## config.mk

```make
export PLATFORM = asap7
export DESIGN_NAME = uart_tx_arbiter
export DESIGN_NICKNAME = d
export VERILOG_FILES = /design/src/rtl/uart_pkg.sv /design/src/rtl/uart_rr_pick.sv /design/src/rtl/uart_tx_arbiter.sv
export SDC_FILE = /design/constraint.sdc
export NUM_CORES = 1
export LEC_CHECK = 0
export BUFFER_PORTS_ARGS = -buffer_cell BUFx2_ASAP7_75t_R
export CELL_PAD_IN_SITES_DETAIL_PLACEMENT = 0
export CELL_PAD_IN_SITES_GLOBAL_PLACEMENT = 1
export CORE_AREA = 1.2 1.2 8.2 8.4
export CORNER = TC
export DETAILED_ROUTE_END_ITERATION = 12
export DIE_AREA = 0 0 9.4 9.6
export PLACE_DENSITY = 0.9
export SYNTH_ARGS = -nofsm -noshare
export SYNTH_HDL_FRONTEND = slang
export SYNTH_SLANG_ARGS = --single-unit
```

## constraint.sdc

```tcl
# times in ps, capacitances in fF
create_clock -name clk -period 327 [get_ports clk]
set_clock_uncertainty 20 [all_clocks]
set_input_delay 65.4 -clock clk [delete_from_list [all_inputs] [get_ports clk]]
set_output_delay 65.4 -clock clk [all_outputs]
set_load 5 [all_outputs]
```

## src/rtl/uart_pkg.sv

```systemverilog
// Shared definitions for the UART transmit-side arbiter.
// Latency: n/a (types, constants and a width helper only).
// Backpressure: n/a.
// Contents: arbiter state type, UART byte width, grant index width helper.
package uart_pkg;

  localparam int UART_BYTE_W = 8;

  typedef enum logic [1:0] {
    IDLE      = 2'd0,
    ISSUE     = 2'd1,
    WAIT_DONE = 2'd2
  } arb_state_e;

  // Width of a requester index; never narrower than one bit.
  function automatic int grant_w(input int num_req);
    return (num_req > 1) ? $clog2(num_req) : 1;
  endfunction

endpackage

```

## src/rtl/uart_rr_pick.sv

```systemverilog
// Rotating-priority encoder: first valid requester above last_grant, with wrap.
// Latency: purely combinational, zero cycles.
// Backpressure: none; the caller decides whether to act on the pick.
// Ports:
//   req_valid_i  - pending-request vector
//   last_grant_i - index served most recently (lowest priority on this pick)
//   grant_oh_o   - one-hot pick, all zero when nothing is pending
//   grant_idx_o  - index of the pick (0 when nothing is pending)
//   any_valid_o  - at least one request pending
module uart_rr_pick import uart_pkg::*; #(
  parameter int NUM_REQ = 4,
  parameter int GW      = grant_w(NUM_REQ)
) (
  input  logic [NUM_REQ-1:0] req_valid_i,
  input  logic [GW-1:0]      last_grant_i,
  output logic [NUM_REQ-1:0] grant_oh_o,
  output logic [GW-1:0]      grant_idx_o,
  output logic               any_valid_o
);

  logic [2*NUM_REQ-1:0] dbl;
  logic [NUM_REQ-1:0]   rot;
  logic                 found;
  int                   sel;

  always_comb begin
    // Rotate so that bit 0 of rot is requester last_grant+1; the doubled
    // vector provides the wrap-around without a modulo on the index.
    dbl   = {req_valid_i, req_valid_i} >> (int'(last_grant_i) + 1);
    rot   = dbl[NUM_REQ-1:0];
    found = 1'b0;
    sel   = 0;
    for (int k = 0; k < NUM_REQ; k++) begin
      if (!found && rot[k]) begin
        found = 1'b1;
        sel   = (int'(last_grant_i) + 1 + k) % NUM_REQ;
      end
    end
    grant_oh_o = '0;
    for (int j = 0; j < NUM_REQ; j++) begin
      grant_oh_o[j] = found && (j == sel);
    end
    grant_idx_o = GW'(sel);
  end

  assign any_valid_o = |req_valid_i;

endmodule

```

## src/rtl/uart_tx_arbiter.sv

```systemverilog
// Round-robin sharing of one UART transmitter between NUM_REQ byte producers.
// Latency: accept -> tx_start 1 cycle when tx_busy=0; tx_done -> next accept 1 cycle.
// Backpressure: req_ready only in IDLE; ISSUE stalls on tx_busy; one byte in flight.
// Ports:
//   clk, rst              - clock, synchronous active-high reset
//   req_valid/req_data    - per-requester byte offer, byte i at req_data[i*8 +: 8]
//   req_ready             - one-hot combinational acceptance strobe
//   tx_start/tx_data      - one-cycle frame start and the latched byte
//   tx_busy/tx_done       - transmitter occupied / stop bit completed pulse
//   grant_id, active      - requester being served, FSM not IDLE
//   timeout_err           - watchdog abort pulse
// Optional feature: define UART_ARB_TIMEOUT_EN to build the WAIT_DONE watchdog
// (TIMEOUT_CYC cycles); otherwise timeout_err is tied low.
module uart_tx_arbiter import uart_pkg::*; #(
  parameter int NUM_REQ     = 4,
  parameter int DATA_W      = UART_BYTE_W,
  parameter int TIMEOUT_CYC = 4096,
  localparam int GW         = grant_w(NUM_REQ)
) (
  input  logic                      clk,
  input  logic                      rst,
  input  logic [NUM_REQ-1:0]        req_valid,
  input  logic [NUM_REQ*DATA_W-1:0] req_data,
  output logic [NUM_REQ-1:0]        req_ready,
  output logic                      tx_start,
  output logic [DATA_W-1:0]         tx_data,
  input  logic                      tx_busy,
  input  logic                      tx_done,
  output logic [GW-1:0]             grant_id,
  output logic                      active,
  output logic                      timeout_err
);

  arb_state_e         state_q, state_d;
  logic [GW-1:0]      last_grant_q, last_grant_d;
  logic [GW-1:0]      grant_id_q, grant_id_d;
  logic [DATA_W-1:0]  tx_data_q, tx_data_d;

  logic [NUM_REQ-1:0] pick_oh;
  logic [GW-1:0]      pick_idx;
  logic               pick_any;
  logic [DATA_W-1:0]  pick_data;
  logic               start_fire;
  logic               abort;

  uart_rr_pick #(
    .NUM_REQ (NUM_REQ),
    .GW      (GW)
  ) u_pick (
    .req_valid_i  (req_valid),
    .last_grant_i (last_grant_q),
    .grant_oh_o   (pick_oh),
    .grant_idx_o  (pick_idx),
    .any_valid_o  (pick_any)
  );

  always_comb begin
    pick_data = '0;
    for (int i = 0; i < NUM_REQ; i++) begin
      if (pick_oh[i]) pick_data = req_data[i*DATA_W +: DATA_W];
    end
  end

`ifdef UART_ARB_TIMEOUT_EN
  localparam int CW = $clog2(TIMEOUT_CYC + 1);
  logic [CW-1:0] wd_cnt_q, wd_cnt_d;

  // Held at zero throughout ISSUE, so the first WAIT_DONE cycle sees 0.
  always_comb begin
    wd_cnt_d = wd_cnt_q;
    if (state_q == ISSUE) begin
      wd_cnt_d = '0;
    end else if (state_q == WAIT_DONE && !abort) begin
      wd_cnt_d = wd_cnt_q + CW'(1);
    end
  end

  // A tx_done arriving on the limit cycle still completes the frame normally.
  assign abort = (state_q == WAIT_DONE) && !tx_done && (wd_cnt_q == CW'(TIMEOUT_CYC));

  always_ff @(posedge clk) begin
    if (rst) wd_cnt_q <= '0;
    else     wd_cnt_q <= wd_cnt_d;
  end
`else
  assign abort = 1'b0;
`endif

  always_comb begin
    state_d      = state_q;
    last_grant_d = last_grant_q;
    grant_id_d   = grant_id_q;
    tx_data_d    = tx_data_q;
    req_ready    = '0;
    start_fire   = 1'b0;
    unique case (state_q)
      IDLE: begin
        if (pick_any) begin
          req_ready    = pick_oh;
          last_grant_d = pick_idx;
          grant_id_d   = pick_idx;
          tx_data_d    = pick_data;
          state_d      = ISSUE;
        end
      end
      ISSUE: begin
        if (!tx_busy) begin
          start_fire = 1'b1;
          state_d    = WAIT_DONE;
        end
      end
      WAIT_DONE: begin
        if (tx_done || abort) state_d = IDLE;
      end
      default: state_d = IDLE;
    endcase
    // A byte offered during reset would be dropped, so never acknowledge it.
    if (rst) begin
      req_ready  = '0;
      start_fire = 1'b0;
    end
  end

  always_ff @(posedge clk) begin
    if (rst) begin
      state_q      <= IDLE;
      last_grant_q <= GW'(NUM_REQ - 1);
      grant_id_q   <= '0;
      tx_data_q    <= '0;
    end else begin
      state_q      <= state_d;
      last_grant_q <= last_grant_d;
      grant_id_q   <= grant_id_d;
      tx_data_q    <= tx_data_d;
    end
  end

  assign tx_start    = start_fire;
  assign tx_data     = tx_data_q;
  assign grant_id    = grant_id_q;
  assign active      = (state_q != IDLE);
  assign timeout_err = abort && !rst;

endmodule

```

==> metrics.txt, run 1 <==
starting density of the core=35.0%; Pleak=between 15 and 20 nW; P_sw=0.0717 mW; delay-heaviest family, CP=compound AO/OA/AOI/OAI gates; min Tclk post-route=roughly 350 ps; Placed Cells=252; largest area contributor in the netlist=DFFHQNx1; CTS Buf Count=3; Mapped Nets=181; CTS Sinks=14; Syn Inst Count=roughly 140; Slew Viols, Final=0; worst skew pair latency=around 42 ps; worst vdd ir=~1.9 mV; row count=26; Hold Crit Class=in2reg; commonest cells after routing, fill and taps aside=BUFx2 (55), BUFx3 (21), AND3x1 (19), INVx1 (17), DFFHQNx1 (14); Clk pwr share=around 16%; sequential-to-total area share from yosys stat=24.0%; Antenna Violating Nets Remaining=0; yosys warns=1; Final period util=106%; Combinational Power Share=between 40% and 50%; RSZ-0062 raised after global routing=true; antenna cells=0; PwrDens=between 8000 and 9000 nW/um^2; unique cell type count in the Yosys netlist=27; first-pass GRT wire length=roughly 650 um; CP max stage cell=DFFHQNx1; post-synth top area share=roughly a quarter; Die Wd=~9.4 um; Syn Area/Cell=around 0.12 um^2; all-layer global routing usage=between 5 and 6%; Longest Clk Path Bufs=2; # hold bufs at CTS=0; CTS tree=built; WL per Instance=roughly 1.6 um; P_int=about 0.12 mW; Worst EP required=242 ps; post-synth design cell area=~17 um^2; CP Capture Type=output port; CP startpoint kind=flip-flop; Clock transition at path regs=~27 ps; # DRC=0; outcome=finished with violations; register bit total from synthesis=14; crit-path max FO=4; Switching Fraction=37.0%; Die H=approximately 9.6 um; drt first pass iters=2; vias in the first global route=between 1000 and 1500; synth top area cells=DFFHQNx1 (24%), OA31x2 (10%), AND3x1 (9.8%); most common cell after layout, fill and taps aside=BUFx2; Setup Viol. Count Final=3; Via density=approximately 5.7; failing checks=setup timing; Max transition margin=slightly below 80%; share of cells above drive strength 1=52.2%; max-cap viol count=0; cell chain of the critical path=BUFx3 > AND2x4 > AO21x1 > AO221x1 > AND3x1 > BUFx3; post-placement setup slack=-0.167 ps; Final #Nets=between 200 and 250; pin count of the biggest net entering global routing=24; Seq pwr share=roughly a third; CP Buf/Inv Count=2; via count=approximately 1500; Fin. Hold Viols=0; synth-to-layout area growth=37.8%; Max stage delay on crit path=between 60 and 70 ps; H-tree levels=1; CP Class=reg2out; arrival time of the worst setup path=roughly 260 ps; slack of the critical path=-19.6 ps; IO Pins=57; final core utilization=48.2%; I/O Buffers=55; fin cells=259; fmax=2880 MHz; dpl hpwl=around 360 um; CTS root buf=BUFx2; WL final=415 um; RD Place Congestion=0.482; die area=around 90 um^2; Min Hold Slack=approximately 25 ps; Slew @ Worst Pin=roughly 72 ps; core box area=between 40 and 50 um^2; Iter 0 DRT Violations=35; total grt overflow=0; CP most frequent cell=BUFx3; FILL cells=approximately 280
==> Yosys cell counts <==
| master | instances |
|---|---|
| DFFHQNx1 | 14 |
| TIELOx1 | 1 |
| BUFx12f | 1 |
| NOR2x1 | 4 |
| AO21x1 | 8 |
| INVx1 | 19 |
| NOR2x2 | 1 |
| OR3x1 | 3 |
| OAI21x1 | 2 |
| AND4x1 | 1 |
| AO221x1 | 1 |
| AO32x1 | 2 |
| AO22x1 | 9 |
| BUFx3 | 2 |
| AO21x2 | 6 |
| OA21x2 | 3 |
| OA31x2 | 8 |
| AND2x2 | 3 |
| NAND3x2 | 1 |
| NAND2x1 | 7 |
| OA211x2 | 2 |
| OR4x1 | 2 |
| AND3x1 | 19 |
| OR2x2 | 3 |
| BUFx6f | 3 |
| AOI21x1 | 10 |
| BUFx2 | 6 |
==> layer usage <==
layer / GRT usage, % / vias up / wire length [um] / part of all wire (%)
M3: 11.1 / 88 / 184 / 44
M6: 0 / 0 / 0 / 0
M5: 2.65 / 0 / 38 / 9.2
M4: 2.13 / 39 / 35 / 8.4
M2: 12.0 / 724 / 157 / 38
M1: - / 625 / - / -
M7: 0 / - / 0 / 0
==> power by group through the flow <==
| stage | sequential, mW | combinational [mW] | clock, mW |
|---|---|---|---|
| 2_1_floorplan | 0.0671 | 0.0708 | 0 |
| 3_3_place_gp | 0.0676 | 0.0924 | 0 |
| 3_5_place_dp | 0.0677 | 0.0928 | 0 |
| 4_1_cts | 0.0658 | 0.0954 | 0.0323 |
| 5_1_grt | 0.0663 | 0.101 | 0.0343 |
| 6_report | 0.0658 | 0.0961 | 0.0318 |
==> metrics by stage <==
step / TNS (ps) / cell area, um^2 / power [mW]
floorplan: 0 / 17.0 / 0.138
global placement: 0 / 22.6 / 0.160
detailed placement: -0.167 / 22.6 / 0.161
CTS: -40.9 / 23.3 / 0.193
global route: -68.7 / 23.4 / 0.201
finish: -41.6 / 23.4 / 0.194
==> cell families after synthesis <==
| group | after synthesis | synth area share (%) |
|---|---|---|
| AO/OA/AOI/OAI | 51 | 38.6 |
| flip-flops | 14 | 24.0 |
| AND/OR/NAND/NOR | 44 | 24.5 |
| other | 1 | 0.258 |
| buffers and inverters | 31 | 12.6 |
==> worst register-to-register path, stage delays in order (launching register included) <==
cell and delay, ps:
DFFHQNx1 62, BUFx3 26, AND2x4 20, AO21x1 14, AO221x1 39, BUFx3 25, BUFx3 16, BUFx3 17
AND3x1 27, OA31x2 27
==> what timing repair did <==
action	4_1_cts	5_1_grt
setup endpoints to repair	3	3
resized for setup	8	1
setup buffers	2	1
pin swaps	3	2
==> layout make-up <==
class | count | area [um^2] | area share, %
Tie cell | 1 | 0.0437 | 0.187
Sequential cell | 14 | 4.08 | 17.4
Tap cell | 52 | 1.52 | 6.48
Timing Repair Buffer | 74 | 5.77 | 24.7
Multi-Input combinational cell | 95 | 10.8 | 46.1
Inverter | 19 | 0.860 | 3.68
Clock buffer | 4 | 0.335 | 1.43
==> path summary, 6_finish.rpt <==
check	start	end	slack, ps	cells after the start
min	tx_done	state_q[1]	25	3
max reg2reg	last_grant_q[1]	tx_data[4]	23	9
min reg2reg	grant_id[0]	grant_id[0]	48	2
max	last_grant_q[1]	req_ready[1]	-20	6
==> flip-flops by register name (all words and copies together) (netlist names) <==
name / flops
grant_id: 2
last_grant_q: 2
state_q: 2
tx_data: 8
Power figures use the tool's default switching activity.
==> inputs of run 2 (changes only) <==
Settings changed: CORE_AREA 1.2 1.2 8.2 8.4 to 1.2 1.2 7.9 8.1, DIE_AREA 0 0 9.4 9.6 to 0 0 9.1 9.3, PLACE_DENSITY 0.9 to 0.95.
Clock period 327 ps to 410 ps, I/O delays scaled along.
==> run 2 against run 1 <==
Net effect: the run now ends clean; combinational power decreased by 30%; via count decreased by 2.3%; wire length decreased by 6.5%; register-to-register slack improved by 85 ps; sequential cell count unchanged; sequential share of layout area increased by 1.4 points; worst hold slack improved by 19 ps; critical path depth decreased by 1; utilization about the same; final area decreased by 7.6%; critical endpoint is now req_ready[2]; highest routed layer unchanged.
==> metrics.txt, run 2 (synthesis gave the netlist of run 1 again) <==
WL per Instance=around 1.6 um; Longest Clk Path Bufs=2; Slew Viols, Final=0; setup TNS=0 ps; Die Wd=roughly 9 um; Antenna Violating Nets Remaining=0; WL final=about 390 um; min Tclk post-route=approximately 390 ps; Clock transition at path regs=24 ps; hold path startpoint=tx_done; Worst EP required=around 300 ps; all-layer global routing usage=around 5.7%; first-pass GRT wire length=between 600 and 700 um; share of cells above drive strength 1=between 40 and 50%; pin count of the biggest net entering global routing=24; CP startpoint kind=flip-flop; row count=25; Switching Fraction=38.2%; Fin. Hold Viols=0; delay-heaviest family, CP=flip-flops; Hold EP=state_q[1]; I/O Buffers=55; CTS resizes=0; hold path cells=3; RSZ-0062 raised after global routing=false; worst vdd ir=around 1.3 mV; core box area=around 45 um^2; Iter 0 DRT Violations=33; # hold bufs at CTS=0; via count=around 1400; cell chain of the critical path=INVx1 > AO21x1 > NAND2x1 > AND4x1 > BUFx2; Seq pwr share=37.9%; die area=around 85 um^2; CTS root buf=BUFx2; most common cell after layout, fill and taps aside=BUFx2; R2R setup slack=108 ps; CP Capture Type=output port; total grt overflow=0; # DRC=0; crit-path max FO=9; Pleak=about 16 nW; dpl hpwl=roughly 330 um; RD Place Congestion=0.512; CP Class=reg2out; max-cap viol count=0; CP max stage cell=DFFHQNx1; Setup Viol. Count Final=0; Final #Nets=between 200 and 250; commonest cells after routing, fill and taps aside=BUFx2 (58), INVx1 (19), AND3x1 (19), DFFHQNx1 (14), AOI21x1 (10); CTS tree=built; antenna cells=0; Hold Crit Class=in2reg; Final period util=between 90% and 100%; vias in the first global route=about 1400; P_sw=approximately 0.053 mW; reg2reg end=tx_data[7]; PwrDens=roughly 6500 nW/um^2; worst skew pair latency=a little over 40 ps; total power=between 0.1 and 0.15 mW; P_int=roughly 0.087 mW; H-tree levels=1; Post-CTS Setup Inserts=0; reg2reg path depth=6; IO Pins=between 50 and 60; Max transition margin=71.8%; Combinational Power Share=roughly half; CTS Buf Count=3; RR Startpoint=last_grant_q[1]; max reg flops=8; Via density=approximately 6.0; Die H=between 9 and 10 um; synth-to-layout area growth=27.3%; fmax=around 2500 MHz; outcome=finished clean; Clk pwr share=between 10% and 20%; arrival time of the worst setup path=approximately 290 ps; Max stage delay on crit path=around 77 ps; Slew @ Worst Pin=90.2 ps; CP Buf/Inv Count=2; CTS Sinks=14; drt first pass iters=3; starting density of the core=between 30% and 40%
## run 2: changes by cell type in the layout (fill, tap and decap cells not counted), sizes merged
cell,before,now
BUF,78,61
## run 2: layout make-up
| class | count | area, um^2 |
|---|---|---|
| multi-input cells | 95 | 10.7 |
| well taps | 50 | 1.46 |
| clock buffers | 3 | 0.219 |
| repair buffers | 58 | 4.27 |
| tie cells | 1 | 0.0437 |
| flip-flops and latches | 14 | 4.08 |
| fillers | 265 | 23.2 |
| inverters | 19 | 0.831 |
## run 2: worst register-to-register path, stage delays in order (launching register included)
cell	delay, ps
DFFHQNx1	75
INVx1	43
AO32x1	36
AO21x1	28
BUFx3	33
AND3x1	30
OA31x2	26
## run 2: worst max path at each step
stage	startpoint	endpoint	cells past startpoint
floorplan	req_valid[1]	req_ready[0]	7
global placement	req_valid[2]	req_ready[0]	7
detailed placement	req_valid[2]	req_ready[0]	7
CTS	last_grant_q[1]	req_ready[2]	5
global route	last_grant_q[1]	req_ready[2]	5
finish	last_grant_q[1]	req_ready[2]	5
## run 2: layer usage
layer | vias to the layer above | track usage (%) | wire [um]
M2 | 722 | 12.3 | 141
M7 | - | 0 | 0
M4 | 37 | 1.70 | 41
M5 | 0 | 4.71 | 51
M6 | 0 | 0 | 0
M3 | 91 | 9.33 | 153
M1 | 592 | - | -
## run 2: power by group through the flow
stage          clock, mW  combinational (mW)  sequential (mW)
6_report          0.0194              0.0675           0.0531
3_3_place_gp           0              0.0673           0.0547
5_1_grt           0.0209              0.0709           0.0536
2_1_floorplan          0              0.0565           0.0535
4_1_cts           0.0196              0.0677           0.0531
3_5_place_dp           0              0.0676           0.0548
## run 2: per-stage QoR
step                setup WS [ps]  instance area (um^2)  hold slack (ps)  instances  util (%)
global placement             37.9                  21.4             45.9        237      47.7
CTS                          18.9                  21.6             44.3        240      48.2
global route                 5.69                  21.6             43.8        240      48.2
floorplan                    50.3                  17.0             44.4        141         -
detailed placement           35.8                  21.4             46.1        237      47.7
finish                       17.4                  21.6             44.5        240      48.2
==> inputs of run 3 (changes only) <==
Settings changed: ABC_AREA set to 1, CORE_AREA 1.2 1.2 7.9 8.1 to 1.2 1.2 8.8 9, DIE_AREA 0 0 9.1 9.3 to 0 0 10 10.2.
==> run 3 against run 2 <==
Net effect: highest routed layer unchanged; the run now ends with setup timing unresolved; worst hold slack lost 4.1 ps; global-route usage grew 0.75 points; total power grew to 4.4 times the previous value; area after synthesis grew 39%.
==> metrics.txt, run 3 <==
Placed Cells=322; Async SR Flop Fraction=0%; most frequent cell after synthesis=INVx1; dpl hpwl=410 um; H-tree levels=1; CTS Buf Count=3; CP endpoint=req_ready[3]; pin count of the biggest net entering global routing=15; all-layer global routing usage=under 10%; row count=28; Antenna Violating Nets Remaining=0; antenna cells=0; vias in the first global route=~2000; reg2reg end=tx_data[6]; slack of the critical path=-36.5 ps; worst skew pair latency=42 ps; CP Capture Type=output port; Die Wd=~10 um; # hold bufs at CTS=0; Slew Viols, Final=0; share of cells above drive strength 1=roughly 40%; Combinational Power Share=83.6%; Die H=a little over 10 um; I/O Buffers=55; Setup Viol. Count Final=4; synth-to-layout area growth=28.8%; Iter 0 DRT Violations=13; post-placement setup slack=-1.57 ps; Switching Fraction=between 50 and 60%; beginning of the critical path=last_grant_q[0]; largest area contributor in the netlist=DFFHQNx1; Compound-Gate Fraction of Synth Area=a little over a fifth; post-synth design cell area=~24 um^2; Clock transition at path regs=between 20 and 30 ps; Max transition margin=about 80%; max-cap viol count=0; simple logic cell fraction of the synthesized area=a little under half; register bit total from synthesis=14; IO Pins=57; P_sw=about 0.35 mW; Final #Nets=between 300 and 400; first-pass GRT wire length=about 850 um; reg2reg path depth=13; synth top area cells=DFFHQNx1 (17%), NAND3x1 (12%), NAND2x1 (9.2%); post-synth top area share=between 15 and 20%; Fin. Hold Viols=0; Worst EP required=308 ps; core box area=~57 um^2; Final period util=109%; Seq pwr share=13.1%; most common cell after layout, fill and taps aside=BUFx2; RR Startpoint=last_grant_q[0]; failing checks=setup timing; Longest Clk Path Bufs=2; hold path startpoint=req_data[0]; P_int=around 0.27 mW; CP startpoint kind=flip-flop; worst vdd ir=4.79 mV; top cell types by occurrence after synthesis=INVx1 (32), NAND2x1 (25), NOR2x1 (23), NAND3x1 (18); CP Class=reg2out; via count=1852; CTS Sinks=14; FILL cells=316; fmax=2240 MHz; arrival time of the worst setup path=approximately 340 ps; PwrDens=20300 nW/um^2; max reg flops=8; crit-path max FO=10; unique cell type count in the Yosys netlist=28; largest family of logic cells by synthesized area=simple AND/OR/NAND/NOR gates; RSZ-0062 raised after global routing=true; yosys warns=1; outcome=finished with violations; # DRC=0; Slew @ Worst Pin=roughly 66 ps; XOR/XNOR Fraction of Synth Area=0.677%; sequential-to-total area share from yosys stat=about 17%; starting density of the core=roughly two fifths; Syn Inst Count=a little over 200; Hold Crit Class=in2reg; fin cells=~330; WL final=495 um; CTS tree=built; Pleak=between 20 and 25 nW; total grt overflow=0; min Tclk post-route=between 400 and 500 ps; Via density=~5.6; RD Place Congestion=about 0.55; Mapped Nets=245; CTS root buf=BUFx2; Adder-Cell Fraction of Synth Area=0%; die area=102 um^2; Clk pwr share=~3.3%; WL per Instance=1.50 um; commonest register cell after synthesis=DFFHQNx1; Syn Area/Cell=0.116 um^2; R2R setup slack=around 15 ps; commonest cells after routing, fill and taps aside=BUFx2 (54), INVx1 (32), NAND2x1 (24), NOR2x1 (23), BUFx3 (20); drt first pass iters=2
run 3: kinds of logic after synthesis:
family          Yosys count
simple gates             97
xor+xnor                  1
compound gates           47
flops                    14
other cells               1
buf+inv                  45
run 3: worst min-delay path by stage:
stage | endpoint | slack (ps) | cells past startpoint
after floorplan | tx_data[0] | 44 | 2
after global placement | tx_data[3] | 46 | 2
after detailed placement | tx_data[0] | 46 | 2
after CTS | tx_data[6] | 40 | 3
after global routing | tx_data[0] | 39 | 3
final | tx_data[0] | 40 | 3
run 3: metrics by stage:
stage | hold WS (ps) | total power [mW] | instance area [um^2] | setup TNS, ps | util, %
floorplan | 44.4 | 0.515 | 23.7 | 0 | -
global placement | 45.7 | 0.581 | 29.5 | -2.24 | 51.9
detailed placement | 46.3 | 0.584 | 29.5 | -3.12 | 51.9
CTS | 39.9 | 0.613 | 30.1 | -148 | 53.0
global route | 38.8 | 0.650 | 30.5 | -204 | 53.8
finish | 40.4 | 0.619 | 30.5 | -144 | 53.8
run 3: worst max-delay path, stage by stage (launching register included):
cell      delay [ps]
DFFHQNx1          59
BUFx6f            30
INVx8             13
NAND2x2           13
AOI21x1           19
NOR2x2            23
BUFx6f            24
NAND3x2           17
NOR2x2            22
NOR2x2            18
AND4x2            39
BUFx6f            21
run 3: what timing repair did:
action / CTS / global route
hold endpoints to repair: 0 / 0
cloned: 0 / 0
pin swaps: 1 / 0
endpoints found under the setup margin: 4 / 16
resized for setup: 7 / 5
setup buffers: 3 / 3
run 3: power groups by stage:
stage	Sequential (mW)	Combinational, mW	Clock [mW]
2_1_floorplan	0.0813	0.434	0
5_1_grt	0.0826	0.546	0.0217
4_1_cts	0.0813	0.511	0.0205
3_5_place_dp	0.0835	0.501	0
3_3_place_gp	0.0832	0.497	0
6_report	0.0813	0.517	0.0203
run 3: final cells by class:
cell class	instances	area, um^2	share of cell area [%]
Multi-Input combinational cell	145	16.6	54.3
Inverter	36	1.75	5.74
Clock buffer	3	0.219	0.717
Timing Repair Buffer	76	6.20	20.3
Sequential cell	14	4.08	13.4
Tap cell	56	1.63	5.35
Tie cell	1	0.0437	0.143
run 3: layer usage:
| layer | vias to the layer above | routed length, um | track usage [%] |
|---|---|---|---|
| M7 | - | 0 | 0 |
| M5 | 0 | 18 | 1.91 |
| M3 | 109 | 232 | 12.7 |
| M2 | 929 | 182 | 12.9 |
| M1 | 787 | - | - |
| M4 | 27 | 62 | 3.58 |
| M6 | 0 | 0 | 0 |
